===== src/rtl/autotest_seq_if.sv =====
`default_nettype none
// ============================================================================
// Module   : autotest_seq_if
// Brief    : Command/status bundle between the autotest sequencer and the
//            sdspi host controller.
// Revision : 1.0 - initial release
// ============================================================================
interface autotest_seq_if;
    logic        spi_busy;
    logic        spi_err;
    logic [7:0]  spi_data_out;
    logic [31:0] spi_block_addr;
    logic        spi_r_block;
    logic        spi_r_byte;
    logic        spi_w_block;
    logic        spi_w_byte;
    logic        spi_rst;
    logic [7:0]  spi_data_in;

    modport master (
        input  spi_busy, spi_err, spi_data_out,
        output spi_block_addr, spi_r_block, spi_r_byte, spi_w_block,
               spi_w_byte, spi_rst, spi_data_in
    );

    modport slave (
        output spi_busy, spi_err, spi_data_out,
        input  spi_block_addr, spi_r_block, spi_r_byte, spi_w_block,
               spi_w_byte, spi_rst, spi_data_in
    );
endinterface
`default_nettype wire


===== src/rtl/autotest_seq.sv =====
`default_nettype none
// ============================================================================
// Module   : autotest_seq
// Brief    : Reads test descriptors from SD, runs the UUT, writes result
//            records back. Macro AUTOTEST_TIMEOUT_EN enables the run timeout.
// Revision : 1.0 - initial release
// ============================================================================
module autotest_seq #(
    parameter int          N_PARAM_BYTES  = 6,
    parameter logic [31:0] SIGNATURE      = 32'hAABBCCDD,
    parameter logic [31:0] BASE_BLOCK     = 32'h00100000,
    parameter int          BLOCK_BYTES    = 512,
    parameter logic [31:0] TIMEOUT_CYCLES = 32'h06E00000,
    parameter logic [31:0] SETTLE_CYCLES  = 32'h000F0000
) (
    input  wire                          clk,
    input  wire                          rst,
    autotest_seq_if.master               sd,
    output logic                         uut_ctrl_mux,
    output logic                         uut_rst,
    output logic                         uut_start,
    output logic [8*N_PARAM_BYTES-1:0]   uut_params,
    input  wire                          uut_finish,
    output logic                         done,
    output logic                         err,
    output logic [31:0]                  blk_idx,
    output logic [4:0]                   state_dbg
);

    typedef enum logic [4:0] {
        S_IDLE    = 5'd0,  S_HRST    = 5'd1,  S_HRST_W  = 5'd2,  S_RBLK    = 5'd3,
        S_RBLK_W  = 5'd4,  S_RBYTE   = 5'd5,  S_RBYTE_W = 5'd6,  S_CHECK   = 5'd7,
        S_START   = 5'd8,  S_RUN     = 5'd9,  S_SETTLE  = 5'd10, S_WBLK    = 5'd11,
        S_WBYTE   = 5'd12, S_WREQ    = 5'd13, S_WBYTE_W = 5'd14, S_WCOMMIT = 5'd15,
        S_DONE    = 5'd16
    } state_t;

    localparam logic [31:0] c_last_rd = 32'(N_PARAM_BYTES + 3);
    localparam logic [31:0] c_status  = 32'(N_PARAM_BYTES + 4);
    localparam logic [31:0] c_tim0    = 32'(N_PARAM_BYTES + 5);
    localparam logic [31:0] c_last_wr = 32'(BLOCK_BYTES - 1);

    state_t                        r_state, w_state_nxt;
    logic [31:0]                   r_blk_idx;
    logic [31:0]                   r_sig;
    logic [8*N_PARAM_BYTES-1:0]    r_params;
    logic [31:0]                   r_timer;
    logic [31:0]                   r_settle_cnt;
    logic [31:0]                   r_byte_cnt;
    logic [7:0]                    r_data_in;
    logic                          r_timeout;
    logic                          r_err_seen;
    logic                          r_err;
    logic                          w_timeout_hit;
    logic                          w_sd_state;
    logic [7:0]                    w_rec_byte;

`ifdef AUTOTEST_TIMEOUT_EN
    assign w_timeout_hit = (r_timer == TIMEOUT_CYCLES);
`else
    // Timeout disabled: never fires, the run waits for uut_finish only.
    assign w_timeout_hit = 1'b0 && (r_timer == TIMEOUT_CYCLES);
`endif

    assign w_sd_state = ((r_state >= S_HRST) && (r_state <= S_RBYTE_W)) ||
                        ((r_state >= S_WBLK) && (r_state <= S_WCOMMIT));

    assign sd.spi_block_addr = BASE_BLOCK + r_blk_idx;
    assign sd.spi_data_in    = r_data_in;
    assign uut_params        = r_params;
    assign blk_idx           = r_blk_idx;
    assign err               = r_err;
    assign state_dbg         = r_state;

    // Result record: signature, params, status, big-endian timer, zero fill.
    always_comb begin
        w_rec_byte = 8'h00;
        for (int k = 0; k < 4; k++)
            if (r_byte_cnt == 32'(k)) w_rec_byte = r_sig[8*(3-k) +: 8];
        for (int k = 0; k < N_PARAM_BYTES; k++)
            if (r_byte_cnt == 32'(4 + k)) w_rec_byte = r_params[8*(N_PARAM_BYTES-1-k) +: 8];
        if (r_byte_cnt == c_status) w_rec_byte = {6'b0, r_err_seen, r_timeout};
        for (int k = 0; k < 4; k++)
            if (r_byte_cnt == c_tim0 + 32'(k)) w_rec_byte = r_timer[8*(3-k) +: 8];
    end

    always_ff @(posedge clk or negedge rst) begin
        if (!rst) r_state <= S_IDLE;
        else      r_state <= w_state_nxt;
    end

    always_comb begin
        w_state_nxt    = r_state;
        sd.spi_rst     = 1'b0;
        sd.spi_r_block = 1'b0;
        sd.spi_r_byte  = 1'b0;
        sd.spi_w_block = 1'b0;
        sd.spi_w_byte  = 1'b0;
        uut_rst        = 1'b1;
        uut_ctrl_mux   = 1'b0;
        uut_start      = 1'b0;
        done           = 1'b0;
        case (r_state)
            S_IDLE:    w_state_nxt = S_HRST;
            S_HRST: begin
                sd.spi_rst = 1'b1;
                if (sd.spi_busy) w_state_nxt = S_HRST_W;
            end
            S_HRST_W:  if (!sd.spi_busy) w_state_nxt = S_RBLK;
            S_RBLK: begin
                sd.spi_r_block = 1'b1;
                if (sd.spi_busy) w_state_nxt = S_RBLK_W;
            end
            S_RBLK_W: begin
                sd.spi_r_block = 1'b1;
                if (!sd.spi_busy) w_state_nxt = S_RBYTE;
            end
            S_RBYTE: begin
                sd.spi_r_block = 1'b1;
                sd.spi_r_byte  = 1'b1;
                if (sd.spi_busy) w_state_nxt = S_RBYTE_W;
            end
            S_RBYTE_W: begin
                sd.spi_r_block = 1'b1;
                if (!sd.spi_busy)
                    w_state_nxt = (r_byte_cnt == c_last_rd) ? S_CHECK : S_RBYTE;
            end
            S_CHECK: begin
                uut_rst      = 1'b0;
                uut_ctrl_mux = 1'b1;
                w_state_nxt  = (r_sig == SIGNATURE) ? S_START : S_DONE;
            end
            S_START: begin
                uut_rst      = 1'b0;
                uut_ctrl_mux = 1'b1;
                uut_start    = 1'b1;
                w_state_nxt  = S_RUN;
            end
            S_RUN: begin
                uut_rst      = 1'b0;
                uut_ctrl_mux = 1'b1;
                uut_start    = 1'b1;
                if (uut_finish || w_timeout_hit) w_state_nxt = S_SETTLE;
            end
            S_SETTLE: begin
                uut_rst      = 1'b0;
                uut_ctrl_mux = 1'b1;
                if ((r_settle_cnt == SETTLE_CYCLES) && !sd.spi_busy) w_state_nxt = S_WBLK;
            end
            S_WBLK: begin
                sd.spi_w_block = 1'b1;
                if (!sd.spi_busy) w_state_nxt = S_WBYTE;
            end
            S_WBYTE: begin
                sd.spi_w_block = 1'b1;
                w_state_nxt    = S_WREQ;
            end
            S_WREQ: begin
                sd.spi_w_block = 1'b1;
                sd.spi_w_byte  = 1'b1;
                if (sd.spi_busy) w_state_nxt = S_WBYTE_W;
            end
            S_WBYTE_W: begin
                sd.spi_w_block = 1'b1;
                if (!sd.spi_busy)
                    w_state_nxt = (r_byte_cnt == c_last_wr) ? S_WCOMMIT : S_WBYTE;
            end
            S_WCOMMIT: if (!sd.spi_busy) w_state_nxt = S_IDLE;
            S_DONE:    done = 1'b1;
            default:   w_state_nxt = S_IDLE;
        endcase
        if (w_sd_state && sd.spi_err) w_state_nxt = S_DONE;
    end

    always_ff @(posedge clk or negedge rst) begin
        if (!rst) begin
            r_blk_idx    <= 32'd0;
            r_sig        <= 32'd0;
            r_params     <= '0;
            r_timer      <= 32'd0;
            r_settle_cnt <= 32'd0;
            r_byte_cnt   <= 32'd0;
            r_data_in    <= 8'hFF;
            r_timeout    <= 1'b0;
            r_err_seen   <= 1'b0;
            r_err        <= 1'b0;
        end else begin
            if (w_sd_state && sd.spi_err) r_err <= 1'b1;
            if ((r_state >= S_CHECK) && (r_state <= S_SETTLE) && sd.spi_err) r_err_seen <= 1'b1;
            case (r_state)
                S_IDLE: begin
                    r_sig        <= 32'd0;
                    r_params     <= '0;
                    r_timer      <= 32'd0;
                    r_settle_cnt <= 32'd0;
                    r_byte_cnt   <= 32'd0;
                    r_timeout    <= 1'b0;
                    r_err_seen   <= 1'b0;
                end
                S_RBYTE_W: if (!sd.spi_busy && !sd.spi_err) begin
                    for (int k = 0; k < 4; k++)
                        if (r_byte_cnt == 32'(k)) r_sig[8*(3-k) +: 8] <= sd.spi_data_out;
                    for (int k = 0; k < N_PARAM_BYTES; k++)
                        if (r_byte_cnt == 32'(4 + k))
                            r_params[8*(N_PARAM_BYTES-1-k) +: 8] <= sd.spi_data_out;
                    r_byte_cnt <= r_byte_cnt + 32'd1;
                end
                S_CHECK:  r_byte_cnt <= 32'd0;
                S_START:  r_timer    <= 32'd0;
                S_RUN: begin
                    r_settle_cnt <= 32'd0;
                    // Finish has priority over a coincident timeout; timer freezes on exit.
                    if (!uut_finish && w_timeout_hit) r_timeout <= 1'b1;
                    if (!uut_finish && !w_timeout_hit && (r_timer != 32'hFFFF_FFFF))
                        r_timer <= r_timer + 32'd1;
                end
                S_SETTLE: if (r_settle_cnt != SETTLE_CYCLES) r_settle_cnt <= r_settle_cnt + 32'd1;
                S_WBYTE:  r_data_in <= w_rec_byte;
                S_WBYTE_W: if (!sd.spi_busy && !sd.spi_err) r_byte_cnt <= r_byte_cnt + 32'd1;
                S_WCOMMIT: if (!sd.spi_busy && !sd.spi_err) r_blk_idx <= r_blk_idx + 32'd1;
                default: ;
            endcase
        end
    end

endmodule
`default_nettype wire

===== src/flat_wrapper.sv =====
// flat-port wrapper written by rule: the top's interface ports become plain ports
module autotest_seq_flat 
#(
    parameter int          N_PARAM_BYTES  = 6,
    parameter logic [31:0] SIGNATURE      = 32'hAABBCCDD,
    parameter logic [31:0] BASE_BLOCK     = 32'h00100000,
    parameter int          BLOCK_BYTES    = 512,
    parameter logic [31:0] TIMEOUT_CYCLES = 32'h06E00000,
    parameter logic [31:0] SETTLE_CYCLES  = 32'h000F0000
)
  (clk, rst, uut_ctrl_mux, uut_rst, uut_start, uut_params, uut_finish, done, err, blk_idx, state_dbg, sd_spi_busy, sd_spi_err, sd_spi_data_out, sd_spi_block_addr, sd_spi_r_block, sd_spi_r_byte, sd_spi_w_block, sd_spi_w_byte, sd_spi_rst, sd_spi_data_in);
  autotest_seq_if sd_i ();
  input  wire clk;
  input  wire rst;
  output logic uut_ctrl_mux;
  output logic uut_rst;
  output logic uut_start;
  output logic [8*N_PARAM_BYTES-1:0] uut_params;
  input  wire uut_finish;
  output logic done;
  output logic err;
  output logic [31:0] blk_idx;
  output logic [4:0] state_dbg;
  input wire logic [$bits(sd_i.spi_busy)-1:0] sd_spi_busy;
  input wire logic [$bits(sd_i.spi_err)-1:0] sd_spi_err;
  input wire logic [$bits(sd_i.spi_data_out)-1:0] sd_spi_data_out;
  output wire logic [$bits(sd_i.spi_block_addr)-1:0] sd_spi_block_addr;
  output wire logic [$bits(sd_i.spi_r_block)-1:0] sd_spi_r_block;
  output wire logic [$bits(sd_i.spi_r_byte)-1:0] sd_spi_r_byte;
  output wire logic [$bits(sd_i.spi_w_block)-1:0] sd_spi_w_block;
  output wire logic [$bits(sd_i.spi_w_byte)-1:0] sd_spi_w_byte;
  output wire logic [$bits(sd_i.spi_rst)-1:0] sd_spi_rst;
  output wire logic [$bits(sd_i.spi_data_in)-1:0] sd_spi_data_in;
  assign sd_i.spi_busy = sd_spi_busy;
  assign sd_i.spi_err = sd_spi_err;
  assign sd_i.spi_data_out = sd_spi_data_out;
  assign sd_spi_block_addr = sd_i.spi_block_addr;
  assign sd_spi_r_block = sd_i.spi_r_block;
  assign sd_spi_r_byte = sd_i.spi_r_byte;
  assign sd_spi_w_block = sd_i.spi_w_block;
  assign sd_spi_w_byte = sd_i.spi_w_byte;
  assign sd_spi_rst = sd_i.spi_rst;
  assign sd_spi_data_in = sd_i.spi_data_in;
  autotest_seq #(.N_PARAM_BYTES(N_PARAM_BYTES), .SIGNATURE(SIGNATURE), .BASE_BLOCK(BASE_BLOCK), .BLOCK_BYTES(BLOCK_BYTES), .TIMEOUT_CYCLES(TIMEOUT_CYCLES), .SETTLE_CYCLES(SETTLE_CYCLES)) u_core (.clk(clk), .rst(rst), .sd(sd_i), .uut_ctrl_mux(uut_ctrl_mux), .uut_rst(uut_rst), .uut_start(uut_start), .uut_params(uut_params), .uut_finish(uut_finish), .done(done), .err(err), .blk_idx(blk_idx), .state_dbg(state_dbg));
endmodule

===== config.mk =====
export PLATFORM = ihp-sg13g2
export DESIGN_NAME = autotest_seq_flat
export DESIGN_NICKNAME = d
export VERILOG_FILES = /design/src/rtl/autotest_seq_if.sv /design/src/rtl/autotest_seq.sv /design/src/flat_wrapper.sv
export SDC_FILE = /design/constraint.sdc
export NUM_CORES = 1
export LEC_CHECK = 0
export ABC_AREA = 0
export BUFFER_PORTS_ARGS = -buffer_cell sg13g2_buf_2
export CAP_MARGIN = 5
export CORE_MARGIN = 20
export CORE_UTILIZATION = 50
export DETAILED_ROUTE_END_ITERATION = 8
export HOLD_SLACK_MARGIN = 0.05
export PLACE_DENSITY_LB_ADDON = 0.15
export SLEW_MARGIN = 30
export SYNTH_ARGS = -nofsm -noshare
export SYNTH_HDL_FRONTEND = slang
export SYNTH_SLANG_ARGS = --single-unit

===== constraint.sdc =====
create_clock -name clk -period 2.3 [get_ports clk]
set_clock_uncertainty 0.05 [all_clocks]
set_input_delay 0.46 -clock clk [delete_from_list [all_inputs] [get_ports clk]]
set_output_delay 0.46 -clock clk [all_outputs]
set_load 0.005 [all_outputs]

==> After elaboration in Yosys (flattened, before gate mapping) <==
Cells that the tools add are included.
{ "totals": {"ram_bits": 0, "inputBits": 13, "latch_bits": 0, "n_memories": 0, "elab_cells": 196, "reg_bits": 223, "romBits": 0} }
{ "op_classes": {"n_mul": 0, "add_sub_neg": 5, "n_reduce_logical": 42, "div": 0, "n_eq_ne": 62, "order_cmp": 6, "mux": 63, "n_shift": 0, "bitwise_logic": 0} }
{ "op_table": {"columns": ["op", "n"], "rows": [
  ["32-bit case mux with 2 select lines", 4],
  ["32-bit by 4-bit == test with 1-bit output (second input constant)", 7],
  ["8-bit 2-to-1 mux", 25],
  ["32-bit by 1-bit adder with 32-bit output (second input constant)", 4],
  ["32-bit by 3-bit == test with 1-bit output (second input constant)", 4],
  ["32-bit 2-to-1 mux", 4],
  ["48-bit case mux with 2 select lines", 1],
  ["5-bit case mux with 17 select lines", 1],
  ["5-bit 2-to-1 mux", 14],
  ["32-bit by 2-bit == test with 1-bit output (second input constant)", 2],
  ["48-bit 2-to-1 mux", 1],
  ["5-bit by 4-bit == test with 1-bit output (second input constant)", 8],
  ["3-bit by 2-bit != test with 1-bit output (second input constant)", 11],
  ["21-bit by 32-bit adder with 32-bit output (first input constant)", 1],
  ["32-bit by 1-bit == test with 1-bit output (second input constant)", 1],
  ["32-bit by 20-bit == test with 1-bit output (second input constant)", 1],
  ["32-bit == test (second input constant)", 1],
  ["32-bit by 9-bit == test with 1-bit output (second input constant)", 1],
  ["32-bit zero test", 1],
  ["32-bit by 20-bit != test with 1-bit output (second input constant)", 1],
  ["32-bit != test (second input constant)", 1],
  ["2-bit by 1-bit != test with 1-bit output (second input constant)", 15],
  ["3-bit AND reduction", 10],
  ["5-bit by 3-bit == test with 1-bit output (second input constant)", 4],
  ["20 further kinds", 55]
]} }

==> Logic depth before layout (Yosys ltp) <==
Gate-level depths: netlist (run 1).
{ "depth": {"depth_word": 16, "mapped_depth": 11, "depth_no_buf": 6} }

==> Least setup slack after synthesis (run 1) <==
OpenSTA, ideal clock, no wires.
{ "synth_path": {"path_kind": "input to register", "from": "input sd_spi_busy", "to": "register u_core.r_blk_idx[30] (netlist: u_core.blk_idx[30])", "required_time_ps": 2124, "arrival_time_ps": 1696, "slack_ps": 428, "cell_stages": 10, "path_cell_list": "buf_2 or2_1 buf_1 or4_1 buf_2 nor4_2 nand4_1 buf_4 nor2_1 xnor2_1"} }
{ "synth_between": {"elab_chain_cells": 3} }
{ "synth_rtl": {"columns": ["element", "line", "rtl"], "rows": [
  ["start, declared", "flat_wrapper.sv:24", "input wire logic [$bits(sd_i.spi_busy)-1:0] sd_spi_busy;"],
  ["1-bit zero test", null, null],
  ["1-bit logical AND", "autotest_seq.sv:220", "S_WCOMMIT: if (!sd.spi_busy && !sd.spi_err) r_blk_idx <= r_blk_idx + 32'd1;"],
  ["2-bit AND reduction (no line)", null, null],
  ["end signal, assigned", "autotest_seq.sv:220", null],
  ["end, declared", "autotest_seq.sv:44", "logic [31:0] r_blk_idx;"]
]} }
No other way between the ends.
A chain may end at the register's enable or synchronous reset.

==> Final worst setup path (run 1) <==
{ "layout_path": {"from": "register u_core.r_state[0] (netlist: u_core.state_dbg[0])", "to": "output uut_rst"} }
{ "layout_between": {"elab_chain_cells": 3} }
{ "layout_rtl": {"columns": ["element", "line", "rtl"], "rows": [
  ["start, declared", "autotest_seq.sv:43", "state_t r_state, w_state_nxt;"],
  ["start signal, assigned", "autotest_seq.sv:89", "else r_state <= w_state_nxt;"],
  ["5-bit by 4-bit == test with 1-bit output or 5-bit by 3-bit == test with 1-bit output (tied branches)", "autotest_seq.sv:103", "case (r_state)"],
  ["4-bit OR reduction (no line) *", null, null],
  ["1-bit 2-to-1 mux *", "autotest_seq.sv:103", null],
  ["end, declared", "flat_wrapper.sv:16", "output logic uut_rst;"]
]} }
Every way passes the cells marked *; elsewhere a longest branch is shown, timed or not.

==> results_dict.tcl, run 1 <==
set metrics [dict create \
    hp-start "u_core.r_sig[17]" \
    wl_um 50300 \
    hpwl_um 40000 \
    path_common_cell "buf_1" \
    rsz0062_at_grt "no" \
    antenna_found_initial 0 \
    fmax_mhz 488 \
    nets 1604 \
    vias_per_cell 6.79 \
    grt_usage_pct 10.0 \
    r2r_slack_ns 0.26 \
    whs_path_depth 2 \
    slowest_stage "dfrbpq_1" \
    crit_buf_inv 4 \
    wl_per_cell_um 31.7 \
    layout_commonest_cell "dfrbpq_1" \
    mappedNetlistNets 1430 \
    worstPathRequired_ns 1.79 \
    syn_area_um2 22900 \
    grt_overflow 0 \
    clkLatencyLatePin_ns 0.31 \
    period_share_pct 89.1 \
    drc 0 \
    maxCapViolations 0 \
    peakVddDrop_v 0.00658 \
    antennaDiodeCount 0 \
    syn_to_final_growth_pct 10.4 \
    report.final.slew_viol_count 0 \
    mostFrequentLayoutCells "dfrbpq_1 (223), buf_2 (154), nand2_1 (137)" \
    fp.dieW_um 254 \
    worstPathMaxFanout 7 \
    clkTransAtPathRegs_ns 0.03 \
    num_rows 55 \
    drt-initial-drc-count 804 \
    cp_top_family "buffers and inverters" \
    ys_ff_latch 223 \
    grt_max_degree 9 \
    crit_path_start "u_core.state_dbg[0]" \
    cts_buffer_depth 3 \
    clock_tree.root_cell "buf_8" \
    nFillCells 2377 \
    critPathKind "flip-flop to output port" \
    setup_viol 0 \
    htreeDepth 2 \
    start_kind "flip-flop" \
    path_cells "buf_1 -> buf_1 -> and2_1 -> a21oi_1 -> nor2_1 -> inv_1 -> buf_2" \
    nWellTaps 0 \
    antenna_left 0 \
    hold_viol 0 \
    io_buffer_count 147 \
    r2r_cells 7 \
    hold_path.class "flip-flop to flip-flop" \
    grt_pass1_vias 10500 \
    ys_seq_area_share_pct 47.8 \
    dp.cells 1556 \
    r2r-start "u_core.state_dbg[1]" \
    start_util_pct 51.5 \
    worstPathArrival_ns 1.54 \
    coreArea_um2 44400 \
    outcome "complete, no violations" \
    r2r-end "u_core.r_sig[11]" \
    pin_count 148 \
    gp_congestion 0.554 \
    drtPass1Iterations 5 \
    fp.dieH_um 254 \
    die-area_um2 64500 \
    busiest_layer "Metal2" \
    drive_gt1_share_pct 13.8 \
    end_kind "output port" \
    power_density_nw_per_um2 407 \
    setup_tns_ns 0 \
    cts_tree "built" \
    cts_buffers 33 \
    worst_pin_slew_ns 0.557 \
    synth_top_flop_cell "dfrbpq_1" \
    use_metal4_pct 0.329 \
    ys_types 37 \
    p_leak_nw 1330 \
    post-cts-setup-buffers 0 \
    fin_cells 1590 \
    cts.sinks 223 \
    grt_util_metal3_pct 15.6 \
    slowest_delay_ns 0.26 \
    hold_buffers 0 \
    syn_area_per_cell_um2 16.1 \
    post_cts_resized 0 \
    grt_pass1_wl_um 76600 \
    syn_inst 1417 \
    yosysWarnings 1 \
    use_metal2_pct 25.3 \
    vias 10800 \
    period_minus_slack_ns 2.05 \
    hold-path-endpoint "u_core.r_sig[17]" \
    drv_fanout 0 \
    maxSlewHeadroom_pct 77.8 \
]
[cell families after synthesis]
group                  share of synthesized area, %
AND/OR/NAND/NOR                                25.0
flip-flops                                     47.8
XOR/XNOR                                       6.66
AO/OA/AOI/OAI                                  9.80
buffers and inverters                          7.20
multiplexers                                   3.57
[power by group]
group	total, mW	internal [mW]	switching, mW
Clock	3.00	1.92	1.08
Sequential	5.53	5.42	0.107
Combinational	1.74	0.622	1.12
[state kept, by name, summed over array words and instances, names as in the netlist]
name / flops
u_core.blk_idx: 32
u_core.err: 1
u_core.r_byte_cnt: 32
u_core.r_err_seen: 1
u_core.r_settle_cnt: 32
u_core.r_sig: 32
u_core.r_timer: 32
u_core.sd.spi_data_in: 8
u_core.state_dbg: 5
u_core.uut_params: 48
[tightest hold or removal path, cell delays in order (launching register included)]
cell and delay [ns]:
dfrbpq_1 0.18, nand2_1 0.04, o21ai_1 0.04
[Yosys cell counts (2+ instances only)]
cell type	number	area share (%)
xnor2_1	55	3.5
a221oi_1	10	0.63
nand2_1	137	4.3
buf_2	22	0.87
a21oi_2	7	0.44
nor3_1	41	1.6
xor2_1	50	3.2
and4_1	15	0.95
buf_4	12	0.76
a21o_1	18	1.0
nor3_2	4	0.29
or3_1	6	0.33
buf_8	9	0.93
nand2b_1	16	0.63
nor2_1	115	3.6
or2_1	8	0.32
nor4_2	7	0.67
mux2_1	45	3.6
a22oi_1	19	0.90
and2_1	32	1.3
nand4_1	62	3.0
dfrbpq_1	223	48
inv_1	60	1.4
o21ai_1	122	4.8
nor2b_1	10	0.40
a21oi_1	50	2.0
nor4_1	37	1.8
and3_1	10	0.56
or4_1	9	0.57
nand2_2	2	0.095
buf_1	94	3.0
nand3_1	84	3.3
nor2_2	11	0.52
nand3b_1	12	0.67
[how the worst max path moves through the flow]
| stage | cells after the start | slack, ns | endpoint |
|---|---|---|---|
| 3_5_place_dp | 8 | 0.22 | u_core.blk_idx[26] |
| 6_report | 7 | 0.25 | uut_rst |
| 4_1_cts | 7 | 0.23 | uut_rst |
| 2_1_floorplan | 10 | 0.43 | u_core.blk_idx[30] |
| 3_3_place_gp | 8 | 0.27 | u_core.blk_idx[26] |
| 5_1_grt | 7 | 0.11 | uut_rst |
[stage by stage]
step / setup slack, ns / area (um^2) / util [%] / power [mW] / hold WS [ns]
floorplan: 0.428 / 22900 / - / 6.81 / 0.212
global placement: 0.271 / 23800 / 53.7 / 7.28 / 0.225
detailed placement: 0.215 / 23800 / 53.7 / 7.30 / 0.227
CTS: 0.232 / 25200 / 56.8 / 10.3 / 0.234
global route: 0.111 / 25200 / 56.8 / 10.6 / 0.246
finish: 0.251 / 25200 / 56.8 / 10.3 / 0.235
[layer usage]
metal   up-vias  routed length, um
Metal5        -                 37
Metal4        6               2760
Metal3      386              22200
Metal2     5002              25400
Metal1     5396                  -
[final cells by class]
class	count	area [um^2]	area share, %
sequential	223	10900	43.3
multi-input combinational	995	10300	40.8
timing repair buffer	277	2290	9.07
clock buffer	33	1390	5.50
inverter	61	334	1.32
clock inverter	1	5.44	0.0216
Note: power is estimated with default switching activity, not from simulation.
==> inputs of run 2 (changes only) <==
- SETUP_SLACK_MARGIN: unset -> 0.5
==> results_dict.tcl, run 2 (synthesis gave the netlist of run 1 again) <==
set metrics [dict create \
    maxSlewHeadroom_pct 75.6 \
    start_kind "flip-flop" \
    end_kind "output port" \
    use_metal4_pct 0.563 \
    drc 0 \
    setup_viol 0 \
    rsz0062_at_grt "yes" \
    mostFrequentLayoutCells "dfrbpq_1 (215), buf_2 (174), buf_1 (143)" \
    nets 1652 \
    fp.dieH_um 254 \
    power.share.switching_pct 22.6 \
    path_cells "and4_1 -> and3_2 -> buf_2 -> buf_8 -> nand3_1 -> xnor2_1 -> buf_2" \
    layout_commonest_cell "dfrbpq_1" \
    period_share_pct 79.8 \
    fmax_mhz 545 \
    wl_per_cell_um 31.3 \
    period_minus_slack_ns 1.83 \
    grt_pass1_wl_um 77300 \
    clkLatencyLatePin_ns 0.31 \
    place_ws_ns 0.252 \
    power_density_nw_per_um2 399 \
    hold_path.class "flip-flop to flip-flop" \
    grt_usage_pct 10.1 \
    combPwrFrac_pct 17.3 \
    grt_pass1_vias 10900 \
    worstSetupEndpoint "sd_spi_block_addr[28]" \
    nFillCells 2408 \
    cp_top_family "simple AND/OR/NAND/NOR gates" \
    antennaDiodeCount 0 \
    cts_tree "built" \
    busiest_layer "Metal2" \
    p_int_mw 7.99 \
    io_buffer_count 147 \
    clkTransAtPathRegs_ns 0.03 \
    drive_gt1_share_pct 17.5 \
    slowest_stage "dfrbpq_2" \
    gp_congestion 0.555 \
    clock_tree.root_cell "buf_8" \
    p_seq_share_pct 53.6 \
    hold_viol 0 \
    slowest_delay_ns 0.18 \
    report.final.slew_viol_count 0 \
    finalWorstSetupSlack_ns 0.465 \
    cts_buffers 33 \
    pin_count 148 \
    drtPass1Iterations 4 \
    antenna_found_initial 0 \
    vias 11000 \
    outcome "complete, no violations" \
    worstPathMaxFanout 4 \
    r2r_slack_ns 0.59 \
    setup_tns_ns 0 \
    r2r-end "u_core.sd.spi_data_in[1]" \
    num_rows 55 \
    crit_buf_inv 3 \
    vias_per_cell 6.74 \
    nWellTaps 0 \
    wl_um 51200 \
    coreArea_um2 44400 \
    peakVddDrop_v 0.0101 \
    path_common_cell "buf_2" \
    drt-initial-drc-count 702 \
    cts.sinks 223 \
    cp.depth 7 \
    grt_max_degree 9 \
    r2r-start "u_core.r_byte_cnt[2]" \
    holdWs_ns 0.233 \
    worstPathArrival_ns 1.32 \
    drv_fanout 0 \
    power.switching_mw 2.33 \
    worst_pin_slew_ns 0.611 \
    use_metal2_pct 25.0 \
    fp.dieW_um 254 \
    worstPathRequired_ns 1.79 \
    hpwl_um 40000 \
    grt_util_metal3_pct 15.9 \
    start_util_pct 51.5 \
    p_leak_nw 1300 \
    grt_overflow 0 \
    fin_cells 1638 \
    largest_reg_flops 48 \
    maxCapViolations 0 \
    cts_buffer_depth 3 \
    crit_path_start "u_core.blk_idx[23]" \
    critPathKind "flip-flop to output port" \
    r2r_cells 8 \
    dp.cells 1561 \
    antenna_left 0 \
    syn_to_final_growth_pct 13.0 \
    htreeDepth 2 \
    clkPwrFrac_pct 29.1 \
    die-area_um2 64500 \
    hp-start "u_core.r_sig[13]" \
]
## run 2: cell count changes in the layout (fill, tap and decap cells not counted), moves of 4 or more
cell	previous run	this run
and4_1	15	11
and4_2	0	4
buf_1	123	143
buf_2	154	174
buf_4	0	6
dfrbpq_1	223	215
dfrbpq_2	0	8
nand2_1	137	127
nand2_2	2	12
## run 2: metrics by stage
stage               utilization [%]  power [mW]  cell area, um^2
finish                         58.2        10.3            25800
global route                   58.2        10.6            25800
CTS                            57.3        10.3            25500
detailed placement             53.8        7.31            23900
global placement               53.8        7.28            23900
floorplan                         -        6.81            22900
## run 2: routing by layer
metal / routed length [um] / vias to the layer above
Metal4: 2860 / 10
Metal3: 22400 / 384
Metal5: 59 / -
Metal2: 25900 / 5141
Metal1: - / 5504
## run 2: power by group through the flow
stage                     combinational, mW  clock, mW  sequential (mW)
after floorplan                        1.30          0             5.51
after global placement                 1.71          0             5.57
after detailed placement               1.74          0             5.57
after CTS                              1.75       3.03             5.52
after global routing                   1.95       3.15             5.54
final                                  1.79       3.01             5.53
## run 2: cell type report
cell class              instances  area, um^2  share of cell area, %
multi-input cells             995       10400                   40.3
clock inverters                 1        5.44                 0.0211
flip-flops and latches        223       10900                   42.3
clock buffers                  33        1390                   5.37
inverters                      61         336                   1.30
repair buffers                325        2750                   10.6
## run 2: how the worst min path moves through the flow
stage	end	slack, ns	depth (start not counted)
finish	u_core.r_sig[13]	0.23	2
global route	u_core.r_sig[17]	0.25	2
CTS	u_core.r_sig[13]	0.24	2
detailed placement	u_core.r_sig[13]	0.23	2
global placement	u_core.r_sig[25]	0.22	2
floorplan	u_core.sd.spi_data_in[3]	0.21	2
## run 2: what timing repair did
item / in CTS / in global routing
hold buffers: 0 / 0
hold endpoints to repair: 0 / 0
endpoints found under the setup margin: 89 / 123
pin swaps: 6 / 14
setup buffers: 16 / 27
cloned: 0 / 0
resized for setup: 13 / 45
## run 2: tightest hold or removal path, stage by stage, from the launching register on
cell	delay (ns)
dfrbpq_1	0.17
nand2_1	0.03
o21ai_1	0.04
